This run uses the ASAP7 PDK with modified .lib files. The gates' delay, capacitance and power values were changed, so the results differ from those of the original ASAP7. The other PDK files (.lef, .gds, wire RC) are unchanged.

<file path="src/rtl/uart_img_stream_engine.sv">
// Image traffic engine for the UART inversion path: streams a host-loaded image
// into the tx side, captures and checks the returned rx words, and offers readback.
module uart_img_stream_engine #(
    parameter int DATA_W         = 8,
    parameter int IMG_BYTES      = 158,
    parameter int INVERT         = 1,
    parameter int TIMEOUT_CYCLES = 2000000,
    parameter int IDX_W          = $clog2(IMG_BYTES + 1)
) (
    input  logic              clock,
    input  logic              reset_rtl,
    input  logic              i_load_valid,
    input  logic [DATA_W-1:0] i_load_data,
    output logic              o_load_ready,
    input  logic              i_start,
    output logic [DATA_W-1:0] o_tx_data,
    output logic              o_tx_data_valid,
    input  logic              i_tx_done,
    input  logic [DATA_W-1:0] i_rx_data,
    input  logic              i_rx_data_valid,
    input  logic [IDX_W-1:0]  i_rd_addr,
    output logic [DATA_W-1:0] o_rd_data,
    output logic              o_busy,
    output logic              o_done,
    output logic              o_timeout,
    output logic [IDX_W:0]    o_err_count,
    output logic [IDX_W-1:0]  o_first_err_idx
);

    localparam int TO_W = $clog2(TIMEOUT_CYCLES + 1);
    localparam logic [IDX_W-1:0] IMG_IDX  = IDX_W'(IMG_BYTES);
    localparam logic [IDX_W-1:0] LAST_IDX = IDX_W'(IMG_BYTES - 1);
    localparam logic [IDX_W-1:0] ONE_IDX  = IDX_W'(1);
    localparam logic [TO_W-1:0]  TO_LAST  = TO_W'(TIMEOUT_CYCLES - 1);
    localparam logic [TO_W-1:0]  TO_ONE   = TO_W'(1);
    localparam logic [IDX_W:0]   ERR_MAX  = '1;

    typedef enum logic [2:0] {
        S_IDLE,
        S_SEND,
        S_WAIT_DONE,
        S_DRAIN,
        S_DONE
    } state_t;

    state_t            state;
    logic [1:0]        rst_sync;
    logic              rst_n_int;
    logic [IDX_W-1:0]  load_ptr;
    logic [IDX_W-1:0]  tx_idx;
    logic [IDX_W-1:0]  rx_idx;
    logic [TO_W-1:0]   to_cnt;
    logic              tx_done_q;

    logic [DATA_W-1:0] img [IMG_BYTES];
    logic [DATA_W-1:0] res [IMG_BYTES];

    logic              tx_rise;
    logic              rx_active;
    logic              rx_in_range;
    logic              rx_write;
    logic              rx_mismatch;
    logic              rx_overflow;
    logic              timeout_hit;
    logic [DATA_W-1:0] img_rx;
    logic [DATA_W-1:0] exp_word;
    logic [IDX_W+1:0]  err_add;
    logic [IDX_W+1:0]  err_sum;
    logic [IDX_W:0]    err_next;
    logic [DATA_W-1:0] rd_word;

    // Reset asserts immediately but releases only on a clock edge.
    always_ff @(posedge clock or negedge reset_rtl) begin
        if (!reset_rtl) rst_sync <= 2'b00;
        else            rst_sync <= {rst_sync[0], 1'b1};
    end
    assign rst_n_int = rst_sync[1];

    assign tx_rise     = i_tx_done & ~tx_done_q;
    assign rx_active   = i_rx_data_valid &&
                         (state == S_SEND || state == S_WAIT_DONE || state == S_DRAIN);
    assign rx_in_range = (rx_idx < IMG_IDX);
    assign rx_write    = rx_active && rx_in_range;
    assign rx_overflow = rx_active && !rx_in_range;
    assign exp_word    = (INVERT != 0) ? ~img_rx : img_rx;
    assign rx_mismatch = rx_write && (i_rx_data != exp_word);
    assign timeout_hit = (state == S_DRAIN) && (rx_idx != IMG_IDX) &&
                         !i_rx_data_valid && (to_cnt == TO_LAST);

    // NOTE: every always_comb output gets a default first so no latch is inferred.
    always_comb begin
        img_rx  = '0;
        rd_word = '0;
        err_add = '0;
        if (rx_in_range) img_rx = img[rx_idx];
        if (i_rd_addr < IMG_IDX) rd_word = res[i_rd_addr];
        if (rx_mismatch || rx_overflow) err_add = {{(IDX_W+1){1'b0}}, 1'b1};
        else if (timeout_hit)           err_add = {2'b00, IMG_IDX - rx_idx};
        err_sum  = {1'b0, o_err_count} + err_add;
        err_next = (err_sum > {1'b0, ERR_MAX}) ? ERR_MAX : err_sum[IDX_W:0];
    end

    // NOTE: image and result memories carry no reset; only their pointers do.
    always_ff @(posedge clock) begin
        if (o_load_ready && i_load_valid) img[load_ptr] <= i_load_data;
        if (rx_write)                     res[rx_idx]   <= i_rx_data;
    end

    always_ff @(posedge clock or negedge rst_n_int) begin
        if (!rst_n_int) o_rd_data <= '0;
        else            o_rd_data <= rd_word;
    end

    // NOTE: sequential state uses non-blocking assignments so all registers
    // update together from the values seen at the clock edge.
    always_ff @(posedge clock or negedge rst_n_int) begin
        if (!rst_n_int) begin
            state           <= S_IDLE;
            load_ptr        <= '0;
            tx_idx          <= '0;
            rx_idx          <= '0;
            to_cnt          <= '0;
            tx_done_q       <= 1'b0;
            o_load_ready    <= 1'b1;
            o_tx_data       <= '0;
            o_tx_data_valid <= 1'b0;
            o_busy          <= 1'b0;
            o_done          <= 1'b0;
            o_timeout       <= 1'b0;
            o_err_count     <= '0;
            o_first_err_idx <= '1;
        end else begin
            tx_done_q       <= i_tx_done;
            o_tx_data_valid <= 1'b0;
            o_err_count     <= err_next;

            if (rx_write) begin
                rx_idx <= rx_idx + ONE_IDX;
                if (rx_mismatch && (o_first_err_idx == '1)) o_first_err_idx <= rx_idx;
            end
            if (rx_active) to_cnt <= '0;

            case (state)
                S_IDLE, S_DONE: begin
                    if (i_load_valid)
                        load_ptr <= (load_ptr == LAST_IDX) ? '0 : load_ptr + ONE_IDX;
                    if (i_start) begin
                        load_ptr        <= '0;
                        tx_idx          <= '0;
                        rx_idx          <= '0;
                        to_cnt          <= '0;
                        o_err_count     <= '0;
                        o_first_err_idx <= '1;
                        o_done          <= 1'b0;
                        o_timeout       <= 1'b0;
                        o_busy          <= 1'b1;
                        o_load_ready    <= 1'b0;
                        state           <= S_SEND;
                    end
                end
                S_SEND: begin
                    o_tx_data       <= img[tx_idx];
                    o_tx_data_valid <= 1'b1;
                    state           <= S_WAIT_DONE;
                end
                S_WAIT_DONE: begin
                    if (tx_rise) begin
                        tx_idx <= tx_idx + ONE_IDX;
                        state  <= (tx_idx == LAST_IDX) ? S_DRAIN : S_SEND;
                    end
                end
                S_DRAIN: begin
                    if (rx_idx == IMG_IDX || timeout_hit) begin
                        o_timeout    <= timeout_hit;
                        o_busy       <= 1'b0;
                        o_done       <= 1'b1;
                        o_load_ready <= 1'b1;
                        state        <= S_DONE;
                    end else if (!i_rx_data_valid) begin
                        to_cnt <= to_cnt + TO_ONE;
                    end
                end
                default: state <= S_IDLE;
            endcase
        end
    end

endmodule
</file>
<file path="config.mk">
export PLATFORM = asap7
export DESIGN_NAME = uart_img_stream_engine
export DESIGN_NICKNAME = d
export VERILOG_FILES = /design/src/rtl/uart_img_stream_engine.sv
export SDC_FILE = /design/constraint.sdc
export NUM_CORES = 2
export LEC_CHECK = 0
export BUFFER_PORTS_ARGS = -buffer_cell BUFx2_ASAP7_75t_R
export CAP_MARGIN = 20
export CORE_MARGIN = 1.5
export CORE_UTILIZATION = 45
export CORNER = WC
export DETAILED_ROUTE_END_ITERATION = 7
export PLACE_DENSITY = 0.69
export SYNTH_ARGS = -nofsm -noshare
export SYNTH_HDL_FRONTEND = slang
export SYNTH_SLANG_ARGS = --single-unit
export WC_NLDM_LIB_FILES = /design/modified/asap7sc7p5t_AO_RVT_SS_nldm_211120.lib /design/modified/asap7sc7p5t_INVBUF_RVT_SS_nldm_220122.lib /design/modified/asap7sc7p5t_OA_RVT_SS_nldm_211120.lib /design/modified/asap7sc7p5t_SIMPLE_RVT_SS_nldm_211120.lib /design/modified/asap7sc7p5t_SEQ_RVT_SS_nldm_220123.lib
</file>
<file path="constraint.sdc">
# times in ps, capacitances in fF
create_clock -name clock -period 1210 [get_ports clock]
set_input_delay 60.5 -clock clock [delete_from_list [all_inputs] [get_ports clock]]
set_output_delay 60.5 -clock clock [all_outputs]
set_load 2 [all_outputs]
</file>
<file path="asap7_excerpts/config.mk">
# Some lines of asap7/config.mk
# A value set with ?= is a default, which the design's own settings replace.
export DONT_USE_CELLS          = *x1p*_ASAP7* *xp*_ASAP7*
export DONT_USE_CELLS          += SDF* ICG*
export PLACE_DENSITY ?= 0.60
export MIN_ROUTING_LAYER       ?= M2
export MIN_CLK_ROUTING_LAYER   ?= M4
export MAX_ROUTING_LAYER       ?= M7
</file>
<file path="asap7_excerpts/tech.lef">
# Some lines of asap7/lef/asap7_tech_1x_201209.lef
LAYER M2
  TYPE ROUTING ;
  DIRECTION HORIZONTAL ;
  WIDTH 0.018 ;
  PITCH 0.045 0.036 ;
END M2
LAYER M3
  TYPE ROUTING ;
  DIRECTION VERTICAL ;
  PITCH 0.036 ;
  WIDTH 0.018 ;
END M3
LAYER M4
  TYPE ROUTING ;
  DIRECTION HORIZONTAL ;
  PITCH 0.048 ;
  WIDTH 0.024 ;
END M4
LAYER M5
  TYPE ROUTING ;
  DIRECTION VERTICAL ;
  PITCH 0.048 ;
  WIDTH 0.024 ;
END M5
LAYER M6
  TYPE ROUTING ;
  DIRECTION HORIZONTAL ;
  PITCH 0.064 ;
  WIDTH 0.032 ;
END M6
LAYER M7
  TYPE ROUTING ;
  DIRECTION VERTICAL ;
  PITCH 0.064 ;
  WIDTH 0.032 ;
  TYPE ROUTING ;
  DIRECTION VERTICAL ;
END M7
# Some lines of asap7/lef/asap7sc7p5t_28_R_1x_220121a.lef
SITE asap7sc7p5t
  CLASS CORE ;
  SIZE 0.054 BY 0.270 ;
END asap7sc7p5t
</file>
<file path="asap7_excerpts/setRC.tcl">
# Some lines of asap7/setRC.tcl
# kohm/um and fF/um, for estimates until the routed wires are extracted.
set_layer_rc -layer M2 -resistance 4.62311E-02 -capacitance 1.84542E-01
set_layer_rc -layer M3 -resistance 3.63251E-02 -capacitance 1.53955E-01
set_layer_rc -layer M4 -resistance 2.03083E-02 -capacitance 1.89434E-01
set_layer_rc -layer M5 -resistance 1.93005E-02 -capacitance 1.71593E-01
set_layer_rc -layer M6 -resistance 1.18619E-02 -capacitance 1.76146E-01
set_layer_rc -layer M7 -resistance 1.25311E-02 -capacitance 1.47030E-01
set_wire_rc -signal -resistance 3.23151E-02 -capacitance 1.73323E-01
set_wire_rc -clock -resistance 5.13971E-02 -capacitance 1.44549E-01
</file>
<file path="asap7_excerpts/modified/cells.lib">
/* modified .lib: these are not the original PDK's values */
/* Excerpt of the modified library that the flow read. Cells: for some kinds of gate, the type with
   the most total area after synthesis. Some cells of the worst setup path after layout are
   included. Some of that path's arcs have their delay table, with only the index points near the
   path's slews and loads. Of an arc's conditions, only those that set its delay on the path are
   kept. Further tables are examples, with their first few index points only. Units and nominal
   conditions, the same in each file, are given once. Everything else is left out. */
/* /design/modified/asap7sc7p5t_AO_RVT_SS_nldm_211120.lib (modified) */
library (asap7sc7p5t_AO_RVT_SS_nldm_211120) {
  delay_model : table_lookup;
  capacitive_load_unit (1,ff);
  leakage_power_unit : "1pW";
  time_unit : "1ps";
  voltage_unit : "1V";
  input_threshold_pct_fall : 50;
  input_threshold_pct_rise : 50;
  nom_voltage : 0.63;
  output_threshold_pct_fall : 50;
  output_threshold_pct_rise : 50;
  slew_lower_threshold_pct_fall : 10;
  slew_lower_threshold_pct_rise : 10;
  slew_upper_threshold_pct_fall : 90;
  slew_upper_threshold_pct_rise : 90;
  lu_table_template (delay_template_7x7_x1) {
    variable_1 : input_net_transition;
    variable_2 : total_output_net_capacitance;
  }
  power_lut_template (power_template_7x7_x1) {
    variable_1 : input_transition_time;
    variable_2 : total_output_net_capacitance;
  }
  cell (AO21x1_ASAP7_75t_R) {
    area : 0.08748;
    leakage_power () {
      value : 1180.72;
    }
    pin (Y) {
      direction : output;
      function : "(A1 * A2) + (B)";
      max_capacitance : 46.08;
      timing () {
        related_pin : "B";
        timing_sense : positive_unate;
        timing_type : combinational;
        when : "(!A1 * A2)";
        cell_fall (delay_template_7x7_x1) {
          index_1 ("20, 40, 80");
          index_2 ("0.72, 1.44, 2.88");
          values ( \
            "23.0345, 26.0923, 31.3286", \
            "26.1409, 29.2003, 34.4533", \
            "30.6241, 33.9053, 39.3819" \
          );
        }
      }
      internal_power () {
        related_pin : "B";
        when : "(!A1 * !A2)";
        rise_power (power_template_7x7_x1) {
          index_1 ("5, 10, 20");
          index_2 ("0.72, 1.44, 2.88");
          values ( \
            "0.101558, 0.104889, 0.107436", \
            "0.0986161, 0.102077, 0.104863", \
            "0.0932073, 0.0962691, 0.0997361" \
          );
        }
      }
    }
    pin (A1) {
      direction : input;
      capacitance : 0.488781;
      rise_capacitance : 0.488781;
      fall_capacitance : 0.481707;
    }
    pin (A2) {
      direction : input;
      capacitance : 0.501839;
      rise_capacitance : 0.501613;
      fall_capacitance : 0.501839;
    }
    pin (B) {
      direction : input;
      capacitance : 0.502684;
      rise_capacitance : 0.499074;
      fall_capacitance : 0.502684;
    }
  }
}
/* /design/modified/asap7sc7p5t_INVBUF_RVT_SS_nldm_220122.lib (modified) */
library (asap7sc7p5t_INVBUF_RVT_SS_nldm_211120) {
  lu_table_template (delay_template_7x7_x1) {
    variable_1 : input_net_transition;
    variable_2 : total_output_net_capacitance;
  }
  cell (BUFx10_ASAP7_75t_R) {
    area : 0.20412;
    pin (Y) {
      direction : output;
      function : "A";
      max_capacitance : 368.64;
      timing () {
        related_pin : "A";
        timing_sense : positive_unate;
        timing_type : combinational;
        cell_rise (delay_template_7x7_x1) {
          index_1 ("40, 80");
          index_2 ("46.08, 92.16, 184.32");
          values ( \
            "74.8543, 107.744, 173.106", \
            "87.9404, 120.794, 186.061" \
          );
        }
      }
    }
    pin (A) {
      direction : input;
      capacitance : 1.28086;
      rise_capacitance : 1.28086;
      fall_capacitance : 1.28061;
    }
  }
  cell (BUFx2_ASAP7_75t_R) {
    area : 0.0729;
    leakage_power () {
      value : 1263.55;
    }
    pin (Y) {
      direction : output;
      function : "A";
      max_capacitance : 92.16;
    }
    pin (A) {
      direction : input;
      capacitance : 0.57741;
      rise_capacitance : 0.57741;
      fall_capacitance : 0.577267;
    }
  }
  cell (INVx1_ASAP7_75t_R) {
    area : 0.04374;
    leakage_power () {
      value : 304.078;
    }
    pin (Y) {
      direction : output;
      function : "!A";
      max_capacitance : 46.08;
      timing () {
        related_pin : "A";
        timing_sense : negative_unate;
        timing_type : combinational;
        cell_rise (delay_template_7x7_x1) {
          index_1 ("5, 10, 20");
          index_2 ("0.72, 1.44, 2.88");
          values ( \
            "9.83667, 14.4771, 23.6399", \
            "11.5884, 16.2608, 25.4342", \
            "15.0579, 19.8285, 29.0224" \
          );
        }
      }
    }
    pin (A) {
      direction : input;
      capacitance : 0.428287;
      rise_capacitance : 0.428287;
      fall_capacitance : 0.427803;
    }
  }
}
/* /design/modified/asap7sc7p5t_OA_RVT_SS_nldm_211120.lib (modified) */
library (asap7sc7p5t_OA_RVT_SS_nldm_211120) {
  lu_table_template (delay_template_7x7_x1) {
    variable_1 : input_net_transition;
    variable_2 : total_output_net_capacitance;
  }
  cell (OA211x2_ASAP7_75t_R) {
    area : 0.11664;
    leakage_power () {
      value : 875.441;
    }
    pin (Y) {
      direction : output;
      function : "(A1 * B * C) + (A2 * B * C)";
      max_capacitance : 92.16;
    }
    pin (A1) {
      direction : input;
      capacitance : 0.425367;
      rise_capacitance : 0.423051;
      fall_capacitance : 0.425367;
    }
    pin (A2) {
      direction : input;
      capacitance : 0.452519;
      rise_capacitance : 0.452519;
      fall_capacitance : 0.452096;
    }
    pin (B) {
      direction : input;
      capacitance : 0.343045;
      rise_capacitance : 0.343045;
      fall_capacitance : 0.338339;
    }
    pin (C) {
      direction : input;
      capacitance : 0.352647;
      rise_capacitance : 0.352647;
      fall_capacitance : 0.346173;
    }
  }
  cell (OAI22x1_ASAP7_75t_R) {
    area : 0.1458;
    pin (Y) {
      direction : output;
      function : "(!A1 * !A2) + (!B1 * !B2)";
      max_capacitance : 46.08;
      timing () {
        related_pin : "A1";
        timing_sense : negative_unate;
        timing_type : combinational;
        when : "(!A2 * B1 * !B2)";
        cell_fall (delay_template_7x7_x1) {
          index_1 ("20, 40");
          index_2 ("0.72, 1.44");
          values ( \
            "15.707, 18.6076", \
            "20.7812, 24.2917" \
          );
        }
      }
    }
    pin (A1) {
      direction : input;
      capacitance : 0.927191;
      rise_capacitance : 0.919788;
      fall_capacitance : 0.927191;
    }
    pin (A2) {
      direction : input;
      capacitance : 1.0573;
      rise_capacitance : 1.0573;
      fall_capacitance : 1.05541;
    }
    pin (B1) {
      direction : input;
      capacitance : 0.846164;
      rise_capacitance : 0.846164;
      fall_capacitance : 0.843806;
    }
    pin (B2) {
      direction : input;
      capacitance : 0.976162;
      rise_capacitance : 0.976162;
      fall_capacitance : 0.965784;
    }
  }
}
/* /design/modified/asap7sc7p5t_SIMPLE_RVT_SS_nldm_211120.lib (modified) */
library (asap7sc7p5t_SIMPLE_RVT_SS_nldm_211120) {
  lu_table_template (delay_template_7x7_x1) {
    variable_1 : input_net_transition;
    variable_2 : total_output_net_capacitance;
  }
  power_lut_template (power_template_7x7_x1) {
    variable_1 : input_transition_time;
    variable_2 : total_output_net_capacitance;
  }
  cell (AND2x2_ASAP7_75t_R) {
    area : 0.08748;
    pin (Y) {
      direction : output;
      function : "(A * B)";
      max_capacitance : 92.16;
      timing () {
        related_pin : "B";
        timing_sense : positive_unate;
        timing_type : combinational;
        cell_rise (delay_template_7x7_x1) {
          index_1 ("5, 10, 20, 40");
          index_2 ("1.44, 2.88");
          values ( \
            "27.4372, 33.0078", \
            "29.0494, 34.6178", \
            "32.2052, 37.7583", \
            "38.3714, 43.9019" \
          );
        }
      }
    }
    pin (A) {
      direction : input;
      capacitance : 0.402746;
      rise_capacitance : 0.402746;
      fall_capacitance : 0.393439;
    }
    pin (B) {
      direction : input;
      capacitance : 0.441349;
      rise_capacitance : 0.440899;
      fall_capacitance : 0.441349;
    }
  }
  cell (AND3x1_ASAP7_75t_R) {
    area : 0.08748;
    leakage_power () {
      value : 799.134;
    }
    pin (Y) {
      direction : output;
      function : "(A * B * C)";
      max_capacitance : 46.08;
    }
    pin (A) {
      direction : input;
      capacitance : 0.493801;
      rise_capacitance : 0.492341;
      fall_capacitance : 0.493801;
    }
    pin (B) {
      direction : input;
      capacitance : 0.46002;
      rise_capacitance : 0.46002;
      fall_capacitance : 0.451786;
    }
    pin (C) {
      direction : input;
      capacitance : 0.459309;
      rise_capacitance : 0.459309;
      fall_capacitance : 0.449483;
    }
  }
  cell (MAJx2_ASAP7_75t_R) {
    area : 0.13122;
    leakage_power () {
      value : 1964.17;
    }
    pin (Y) {
      direction : output;
      function : "(A * B) + (A * C) + (B * C)";
      max_capacitance : 92.16;
      timing () {
        related_pin : "C";
        timing_sense : positive_unate;
        timing_type : combinational;
        when : "(A * !B)";
        cell_fall (delay_template_7x7_x1) {
          index_1 ("5, 10");
          index_2 ("1.44, 2.88");
          values ( \
            "24.3839, 27.5906", \
            "25.1708, 28.3775" \
          );
        }
      }
    }
    pin (A) {
      direction : input;
      capacitance : 0.483616;
      rise_capacitance : 0.483367;
      fall_capacitance : 0.483616;
    }
    pin (B) {
      direction : input;
      capacitance : 0.91022;
      rise_capacitance : 0.902912;
      fall_capacitance : 0.91022;
    }
    pin (C) {
      direction : input;
      capacitance : 0.76788;
      rise_capacitance : 0.76788;
      fall_capacitance : 0.766395;
    }
  }
  cell (NAND2x1_ASAP7_75t_R) {
    area : 0.08748;
    leakage_power () {
      value : 652.736;
    }
    pin (Y) {
      direction : output;
      function : "(!A) + (!B)";
      max_capacitance : 46.08;
      timing () {
        related_pin : "A";
        timing_sense : negative_unate;
        timing_type : combinational;
        cell_rise (delay_template_7x7_x1) {
          index_1 ("10, 20");
          index_2 ("2.88, 5.76");
          values ( \
            "28.2037, 45.0427", \
            "31.424, 48.3526" \
          );
        }
      }
    }
    pin (A) {
      direction : input;
      capacitance : 0.998891;
      rise_capacitance : 0.998891;
      fall_capacitance : 0.963814;
    }
    pin (B) {
      direction : input;
      capacitance : 0.9984;
      rise_capacitance : 0.9983;
      fall_capacitance : 0.9984;
    }
  }
  cell (NOR2x1_ASAP7_75t_R) {
    area : 0.08748;
    leakage_power () {
      value : 568.063;
    }
    pin (Y) {
      direction : output;
      function : "(!A * !B)";
      max_capacitance : 46.08;
      timing () {
        related_pin : "A";
        timing_sense : negative_unate;
        timing_type : combinational;
        cell_fall (delay_template_7x7_x1) {
          index_1 ("80, 160, 320");
          index_2 ("11.52, 23.04");
          values ( \
            "72.8108, 115.957", \
            "97.018, 140.903", \
            "134.96, 189.274" \
          );
        }
      }
      internal_power () {
        related_pin : "B";
        rise_power (power_template_7x7_x1) {
          index_1 ("5, 10");
          index_2 ("0.72, 1.44");
          values ( \
            "0.229201, 0.232536", \
            "0.223055, 0.227057" \
          );
        }
      }
    }
    pin (A) {
      direction : input;
      capacitance : 0.752164;
      rise_capacitance : 0.730474;
      fall_capacitance : 0.752164;
    }
    pin (B) {
      direction : input;
      capacitance : 0.764523;
      rise_capacitance : 0.764523;
      fall_capacitance : 0.763145;
    }
  }
  cell (OR3x1_ASAP7_75t_R) {
    area : 0.08748;
    leakage_power () {
      value : 504.731;
    }
    pin (Y) {
      direction : output;
      function : "(A) + (B) + (C)";
      max_capacitance : 46.08;
    }
    pin (A) {
      direction : input;
      capacitance : 0.609589;
      rise_capacitance : 0.609589;
      fall_capacitance : 0.608767;
    }
    pin (B) {
      direction : input;
      capacitance : 0.567102;
      rise_capacitance : 0.559783;
      fall_capacitance : 0.567102;
    }
    pin (C) {
      direction : input;
      capacitance : 0.567681;
      rise_capacitance : 0.557764;
      fall_capacitance : 0.567681;
    }
  }
  cell (OR4x1_ASAP7_75t_R) {
    area : 0.10206;
    pin (Y) {
      direction : output;
      function : "(A) + (B) + (C) + (D)";
      max_capacitance : 46.08;
      timing () {
        related_pin : "A";
        timing_sense : positive_unate;
        timing_type : combinational;
        cell_fall (delay_template_7x7_x1) {
          index_1 ("10, 20");
          index_2 ("1.44, 2.88");
          values ( \
            "33.6192, 39.5771", \
            "34.6175, 40.5802" \
          );
        }
      }
    }
    pin (A) {
      direction : input;
      capacitance : 0.614927;
      rise_capacitance : 0.614927;
      fall_capacitance : 0.611799;
    }
    pin (B) {
      direction : input;
      capacitance : 0.565967;
      rise_capacitance : 0.558864;
      fall_capacitance : 0.565967;
    }
    pin (C) {
      direction : input;
      capacitance : 0.561497;
      rise_capacitance : 0.552721;
      fall_capacitance : 0.561497;
    }
    pin (D) {
      direction : input;
      capacitance : 0.58269;
      rise_capacitance : 0.571973;
      fall_capacitance : 0.58269;
    }
  }
  cell (TIEHIx1_ASAP7_75t_R) {
    area : 0.04374;
    leakage_power () {
      value : 0.496549;
    }
    pin (H) {
      direction : output;
      function : "1";
    }
  }
  cell (XNOR2x2_ASAP7_75t_R) {
    area : 0.16038;
    leakage_power () {
      value : 2000.78;
    }
    pin (Y) {
      direction : output;
      function : "(A * B) + (!A * !B)";
      max_capacitance : 92.16;
      timing () {
        related_pin : "B";
        timing_sense : negative_unate;
        timing_type : combinational;
        when : "!A";
        cell_rise (delay_template_7x7_x1) {
          index_1 ("10, 20, 40");
          index_2 ("1.44, 2.88");
          values ( \
            "35.493, 39.7354", \
            "37.8925, 42.1283", \
            "42.4483, 46.6913" \
          );
        }
      }
    }
    pin (A) {
      direction : input;
      capacitance : 0.676643;
      rise_capacitance : 0.676033;
      fall_capacitance : 0.676643;
    }
    pin (B) {
      direction : input;
      capacitance : 0.644093;
      rise_capacitance : 0.644093;
      fall_capacitance : 0.580236;
    }
  }
}
/* /design/modified/asap7sc7p5t_SEQ_RVT_SS_nldm_220123.lib (modified) */
library (asap7sc7p5t_SEQ_RVT_SS_nldm_220123) {
  lu_table_template (delay_template_7x7) {
    variable_1 : input_net_transition;
    variable_2 : total_output_net_capacitance;
  }
  power_lut_template (passive_power_template_7x1) {
    variable_1 : input_transition_time;
  }
  cell (DFFASRHQNx1_ASAP7_75t_R) {
    area : 0.37908;
    pin (QN) {
      direction : output;
      function : "IQN";
      max_capacitance : 46.08;
      timing () {
        related_pin : "CLK";
        timing_sense : non_unate;
        timing_type : rising_edge;
        cell_rise (delay_template_7x7) {
          index_1 ("20, 40");
          index_2 ("1.44, 2.88, 5.76");
          values ( \
            "86.451, 99.5268, 121.171", \
            "93.1652, 106.238, 127.891" \
          );
        }
      }
    }
    pin (CLK) {
      direction : input;
      capacitance : 0.403603;
      rise_capacitance : 0.403603;
      fall_capacitance : 0.403058;
    }
    pin (D) {
      direction : input;
      capacitance : 0.490864;
      rise_capacitance : 0.490864;
      fall_capacitance : 0.485174;
    }
    pin (RESETN) {
      direction : input;
      capacitance : 0.654743;
      rise_capacitance : 0.654743;
      fall_capacitance : 0.651991;
    }
    pin (SETN) {
      direction : input;
      capacitance : 0.954561;
      rise_capacitance : 0.954561;
      fall_capacitance : 0.954087;
    }
    ff (IQN,IQNN) {
      clear : "!SETN";
      clocked_on : "CLK";
      next_state : "!D";
      preset : "!RESETN";
    }
  }
  cell (DFFHQNx1_ASAP7_75t_R) {
    area : 0.2916;
    leakage_power () {
      value : 2235.25;
    }
    pin (QN) {
      direction : output;
      function : "IQN";
      max_capacitance : 46.08;
    }
    pin (CLK) {
      direction : input;
      capacitance : 0.415373;
      rise_capacitance : 0.415307;
      fall_capacitance : 0.415373;
      internal_power () {
        when : "(!D * !QN)";
        fall_power (passive_power_template_7x1) {
          index_1 ("5, 10, 20");
          values ( \
            "0.491919, 0.489627, 0.485161" \
          );
        }
      }
    }
    pin (D) {
      direction : input;
      capacitance : 0.487995;
      rise_capacitance : 0.487995;
      fall_capacitance : 0.482351;
    }
    ff (IQN,IQNN) {
      clocked_on : "CLK";
      next_state : "!D";
    }
  }
}
</file>
(results with the modified .lib)
* Use of the excerpt's cells after synthesis
** Cells by type
- DFFHQNx1 :: count 2528, area of all instances 737.165 um2
- AO21x1 :: count 3022, area of all instances 264.365 um2
- NOR2x1 :: count 2489, area of all instances 217.738 um2
- OA211x2 :: count 1604, area of all instances 187.091 um2
- NAND2x1 :: count 1707, area of all instances 149.328 um2
- BUFx2 :: count 1559, area of all instances 113.651 um2
- INVx1 :: count 1079, area of all instances 47.195 um2
- AND3x1 :: count 427, area of all instances 37.354 um2
- DFFASRHQNx1 :: count 89, area of all instances 33.738 um2
- AND2x2 :: count 354, area of all instances 30.968 um2
- OR3x1 :: count 242, area of all instances 21.170 um2
- OR4x1 :: count 179, area of all instances 18.269 um2
- XNOR2x2 :: count 26, area of all instances 4.170 um2
- MAJx2 :: count 9, area of all instances 1.181 um2
- OAI22x1 :: count 6, area of all instances 0.875 um2
- TIEHIx1 :: count 1, area of all instances 0.044 um2
- types not in the excerpt (29) :: count 1139, area of all instances 131.759 um2
- all cells :: count 16460, area of all instances 1996.060 um2

* Slew, load and delay along the final worst setup path
With extracted wires. A load is pins plus wire; the timer also models wire resistance, so a delay can differ from the table's value at that load.
** Start of the path
- Kind :: reg-to-reg
- Clock arrival at the launching flip-flop :: 190.0 ps
** Arc by arc
- DFFASRHQNx1 :: pins CLK->QN, edge in and out rise->rise, wire delay to the input 0.0 ps, slew at the input 23.9 ps, fanout 2, output load 3.84 fF, arc delay 107.9 ps, arrival at the output 297.8 ps
- BUFx10 :: pins A->Y, edge in and out rise->rise, wire delay to the input 0.3 ps, slew at the input 74.7 ps, fanout 105, output load 86.56 fF, arc delay 100.1 ps, arrival at the output 398.2 ps
- NOR2x1 :: pins A->Y, edge in and out rise->fall, wire delay to the input 35.5 ps, slew at the input 192.2 ps, fanout 20, output load 16.63 fF, arc delay 122.6 ps, arrival at the output 556.4 ps
- OA211x2 :: pins B->Y, edge in and out fall->fall, wire delay to the input 7.9 ps, slew at the input 166.4 ps, fanout 1, output load 0.55 fF, arc delay 91.5 ps, arrival at the output 655.8 ps
- AO21x1 :: pins B->Y, edge in and out fall->fall, wire delay to the input 0.0 ps, slew at the input 22.3 ps, fanout 1, output load 0.70 fF, arc delay 23.3 ps, arrival at the output 679.1 ps
- OR4x1 :: pins A->Y, edge in and out fall->fall, wire delay to the input 0.1 ps, slew at the input 11.4 ps, fanout 1, output load 1.66 fF, arc delay 34.5 ps, arrival at the output 713.7 ps
- AND5x1 :: pins C->Y, edge in and out fall->fall, wire delay to the input 0.4 ps, slew at the input 19.4 ps, fanout 1, output load 4.03 fF, arc delay 51.0 ps, arrival at the output 765.1 ps
- AO21x1 :: pins A2->Y, edge in and out fall->fall, wire delay to the input 1.2 ps, slew at the input 48.1 ps, fanout 1, output load 0.51 fF, arc delay 25.5 ps, arrival at the output 791.9 ps
- AO221x1 :: pins C->Y, edge in and out fall->fall, wire delay to the input 0.0 ps, slew at the input 10.6 ps, fanout 3, output load 3.02 fF, arc delay 40.3 ps, arrival at the output 832.2 ps
- XNOR2x2 :: pins B->Y, edge in and out fall->rise, wire delay to the input 0.2 ps, slew at the input 29.8 ps, fanout 2, output load 2.13 fF, arc delay 42.1 ps, arrival at the output 874.5 ps
- OAI22x1 :: pins A1->Y, edge in and out rise->fall, wire delay to the input 0.1 ps, slew at the input 20.3 ps, fanout 1, output load 0.56 fF, arc delay 15.1 ps, arrival at the output 889.8 ps
- AO32x1 :: pins B1->Y, edge in and out fall->fall, wire delay to the input 0.0 ps, slew at the input 18.2 ps, fanout 1, output load 1.20 fF, arc delay 32.5 ps, arrival at the output 922.3 ps
- NAND2x1 :: pins A->Y, edge in and out fall->rise, wire delay to the input 0.1 ps, slew at the input 16.2 ps, fanout 2, output load 3.18 fF, arc delay 31.7 ps, arrival at the output 954.2 ps
- AO21x1 :: pins A2->Y, edge in and out rise->rise, wire delay to the input 0.7 ps, slew at the input 51.5 ps, fanout 2, output load 1.35 fF, arc delay 27.4 ps, arrival at the output 982.3 ps
- AND2x2 :: pins B->Y, edge in and out rise->rise, wire delay to the input 0.1 ps, slew at the input 18.5 ps, fanout 1, output load 1.35 fF, arc delay 31.4 ps, arrival at the output 1013.8 ps
- FAx1 :: pins CI->CON, edge in and out rise->fall, wire delay to the input 0.1 ps, slew at the input 18.2 ps, fanout 2, output load 1.41 fF, arc delay 18.0 ps, arrival at the output 1031.9 ps
- MAJx2 :: pins A->Y, edge in and out fall->fall, wire delay to the input 0.1 ps, slew at the input 32.8 ps, fanout 1, output load 0.88 fF, arc delay 26.6 ps, arrival at the output 1058.6 ps
- MAJx2 :: pins C->Y, edge in and out fall->fall, wire delay to the input 0.1 ps, slew at the input 9.7 ps, fanout 4, output load 2.63 fF, arc delay 27.7 ps, arrival at the output 1086.4 ps
- OA21x2 :: pins A2->Y, edge in and out fall->fall, wire delay to the input 0.1 ps, slew at the input 16.0 ps, fanout 1, output load 0.65 fF, arc delay 32.3 ps, arrival at the output 1118.7 ps
- OA21x2 :: pins A2->Y, edge in and out fall->fall, wire delay to the input 0.1 ps, slew at the input 12.3 ps, fanout 1, output load 0.64 fF, arc delay 31.3 ps, arrival at the output 1150.1 ps
- OA21x2 :: pins A2->Y, edge in and out fall->fall, wire delay to the input 0.0 ps, slew at the input 14.1 ps, fanout 2, output load 1.76 fF, arc delay 35.4 ps, arrival at the output 1185.5 ps
- XNOR2x2 :: pins B->Y, edge in and out fall->rise, wire delay to the input 0.2 ps, slew at the input 18.7 ps, fanout 1, output load 0.73 fF, arc delay 35.5 ps, arrival at the output 1221.2 ps
- OA21x2 :: pins A2->Y, edge in and out rise->rise, wire delay to the input 0.1 ps, slew at the input 11.8 ps, fanout 1, output load 0.53 fF, arc delay 25.0 ps, arrival at the output 1246.2 ps
** At the end point
- Arrival time :: 1246.2 ps
- Data required time :: 1363.2 ps
- Slack :: 117.0 ps

(results with the modified .lib)
==> reports/qor.txt <==
Vias after detailed routing: 144000
Largest cells by area after synthesis: DFFHQNx1 (37%), AO21x1 (13%), NOR2x1 (11%)
CP top delay family: compound AO/OA/AOI/OAI gates
Worst Skew: 19.1 ps
CTS HTree Levels: 4
Synth Register Bits: 2617
Port Buffers: 67
Outcome: finished, violations left
Chip width: 69.6 um
Tot GR Track Use: 12.2%
P per Cell Area: 3610 nW/um^2
Core area: 4420 sq um
Synthesized area: 2000 sq um
Yosys cell types: 45
Die Ht: 69.6 um
Worst-Skew Late Latency: 194 ps
WP buf/inv: 1
GR Overflow Total: 0
Pin count of the biggest net entering global routing: 136
Vias/cell: 8.88
Worst VDD drop: 2.46 mV
Drt pass-1 iters: 6
Peak Freq: 915 MHz
Routed wire per std cell: 3.20 um
ANT nets after route: 0
RePlAce Congestion: 0.597
CTS max path bufs: 4
Number of max-cap violations: 0
Critical Path RT: 1363 ps
Cts bufs inserted: 136
Rows: 246
Worst EP arrival: 1246 ps
Root Driver: BUFx16f
Crit-path most repeated cell: OA21x2
Synth cell count leaders: AO21x1 (3022), DFFHQNx1 (2528), NOR2x1 (2489), NAND2x1 (1707), OA211x2 (1604)
Vias in the first global route: 119000
Slowest CP cell: NOR2x1
Fraction of layout cells with a size suffix above 1: 21.4%
Violated checks: max-slew violations
Crit-path cells: BUFx10 > NOR2x1 > OA211x2 > AO21x1 > OR4x1 > AND5x1 > AO21x1 > AO221x1 > XNOR2x2 > OAI22x1 > AO32x1 > NAND2x1 > AO21x1 > AND2x2 > FAx1 > MAJx2 > MAJx2 > OA21x2 > OA21x2 > OA21x2 > XNOR2x2 > OA21x2
Setup total negative slack: 0 ps
Async SR Flop Fraction: 3.40%
Crit Path Max Fanout: 105
LEAKAGE: 15000 nW
Cells after synthesis: 16500
Fin crit share: 90.3%
# setup viols final: 0
Worst Setup End Kind: register
Slew headroom: -6.94%
Worst path max stage delay: 123 ps
Worst setup SP type: register
CTS tree: built
Synth Flop Type: DFFHQNx1
CTS Hold Bufs: 110
First-pass GRT wire length: 73800 um
Post-CTS setup buffer count: 0
Synth warn: 1
Hold Path Class: in -> reg
I/O Pins: 68
Post-layout util: 45.4%
Synth Area per Inst: 0.121 sq um
Post-synthesis sequential area ratio: 38.6%
Total wire length: 52000 um
Cell with the most instances after synthesis: AO21x1
CP Class: reg -> reg
Synth area leader: DFFHQNx1
Min Tclk post-route: 1093 ps
CTS Sinks: 2617
Max Slew Vio Count: 83
RSZ-0062 raised after global routing: false
Initial DRC Count: 3799
Residual DRC: 0
Clock-pin slew on the worst setup and hold paths: 24 ps
Measured slew at the worst slew-check pin: 342 ps
Post-DP HPWL: 31900 um
Post-synth top area share: 36.9%
Die area: 4840 sq um
Hold Fails Final Rpt: 0
Number of diodes: 0
Initial Util: 45.1%
Post-layout nets: 15500
Layout area overhead: 0.660%
-- worst register-to-register path, stage by stage (launching register included) --
cell	delay (ps)
DFFASRHQNx1	108
BUFx10	100
NOR2x1	158
OA211x2	99
AO21x1	23
OR4x1	35
AND5x1	51
AO21x1	27
AO221x1	40
XNOR2x2	42
OAI22x1	15
AO32x1	33
NAND2x1	32
AO21x1	28
AND2x2	31
FAx1	18
MAJx2	27
MAJx2	28
OA21x2	32
OA21x2	31
OA21x2	35
XNOR2x2	36
OA21x2	25
-- per-stage QoR --
step                      setup WS [ps]  cell area, sq um  std cells  power, mW  hold WS (ps)
final                               117              2010      16300       7.26          30.0
after CTS                           154              2010      16300       7.22         0.227
after detailed placement            161              1930      15900       5.20          55.7
after global routing                108              2010      16300       7.38          17.3
after global placement              154              1930      15900       5.19          55.5
after floorplan                     358              2000      16500       4.96          33.1
-- per-layer routing --
layer | track usage, % | up-vias | routed length [um]
M5 | 2.56 | 24 | 1680
M7 | 0.0192 | - | 9
M2 | 28.5 | 80200 | 18900
M6 | 0.0367 | 4 | 32
M4 | 2.75 | 862 | 6110
M1 | - | 53400 | -
M3 | 25.2 | 9944 | 25300
-- sequential cells by signal, indices dropped and copies added, names as in the netlist, 2 cells and up --
signal and cells:
img 1264, o_err_count 9, o_first_err_idx 8, to_cnt 21, o_tx_data 8, tx_idx 8
state 3, rst_sync 2, o_rd_data 8, rx_idx 8, res 1264, load_ptr 8
-- area by class of cell --
class,count,area [sq um]
Clock buffer,162,64.1
Clock inverter,77,7.96
Fill cell,21400,2410
Inverter,1080,47.7
Multi-Input combinational cell,11100,1050
Sequential cell,2617,771
Tap cell,740,21.6
Tie cell,90,3.94
Timing Repair Buffer,389,38.8
-- worst paths after layout --
| kind | startpoint | to | slack (ps) | cells after the start |
|---|---|---|---|---|
| max in group asynchronous | rst_sync[1] | o_first_err_idx[3] | 817 | 2 |
| worst min register to register | rst_sync[0] | rst_sync[1] | 65 | 1 |
| worst max register to register | rx_idx[0] | o_err_count[6] | 117 | 22 |
| worst min-delay path | i_load_data[4] | img[2][4] | 30 | 5 |
| worst max-delay path | rx_idx[0] | o_err_count[6] | 117 | 22 |
| min in group asynchronous | reset_rtl | rst_sync[1] | 59 | 9 |
-- cells in the final DEF (no fill, tap or decap), drive strengths merged --
master	n
AOI22	2
OA22	1
DFFASRHQN	89
NOR2	2489
AND3	427
NAND3	1
XNOR2	26
DFFHQN	2528
OR5	7
AOI221	1
OA33	105
AOI21	28
CKINVDC	9
AO21	3022
AO32	32
TIEHI	90
BUF	551
INV	1148
FA	1
AO22	4
AOI211	76
OAI21	113
OR3	242
OR2	151
XOR2	1
AO31	1
OA211	1604
OR4	179
NOR3	2
AND2	364
NAND2	1707
AND4	29
AO221	34
AND5	9
OAI22	6
AO33	21
OA31	2
AO222	4
MAJ	9
OA21	412
-- kinds of logic after synthesis --
group | after synthesis | share of synthesized area (%)
flops | 2617 | 38.6
buf+inv | 2730 | 8.56
xor+xnor | 27 | 0.217
compound gates | 5468 | 27.7
simple gates | 5607 | 24.8
other cells | 1 | 0.00219
fa+ha+maj | 10 | 0.0694
-- where the power goes --
part | switching [mW] | internal [mW] | leakage, nW | total [mW]
Combinational | 1.14 | 1.34 | 7900 | 2.49
Clock | 0.706 | 1.37 | 1000 | 2.08
Sequential | 0.131 | 2.56 | 6100 | 2.70
Total | 1.97 | 5.27 | 15000 | 7.26
No activity file was read; power rests on OpenSTA's default activity.
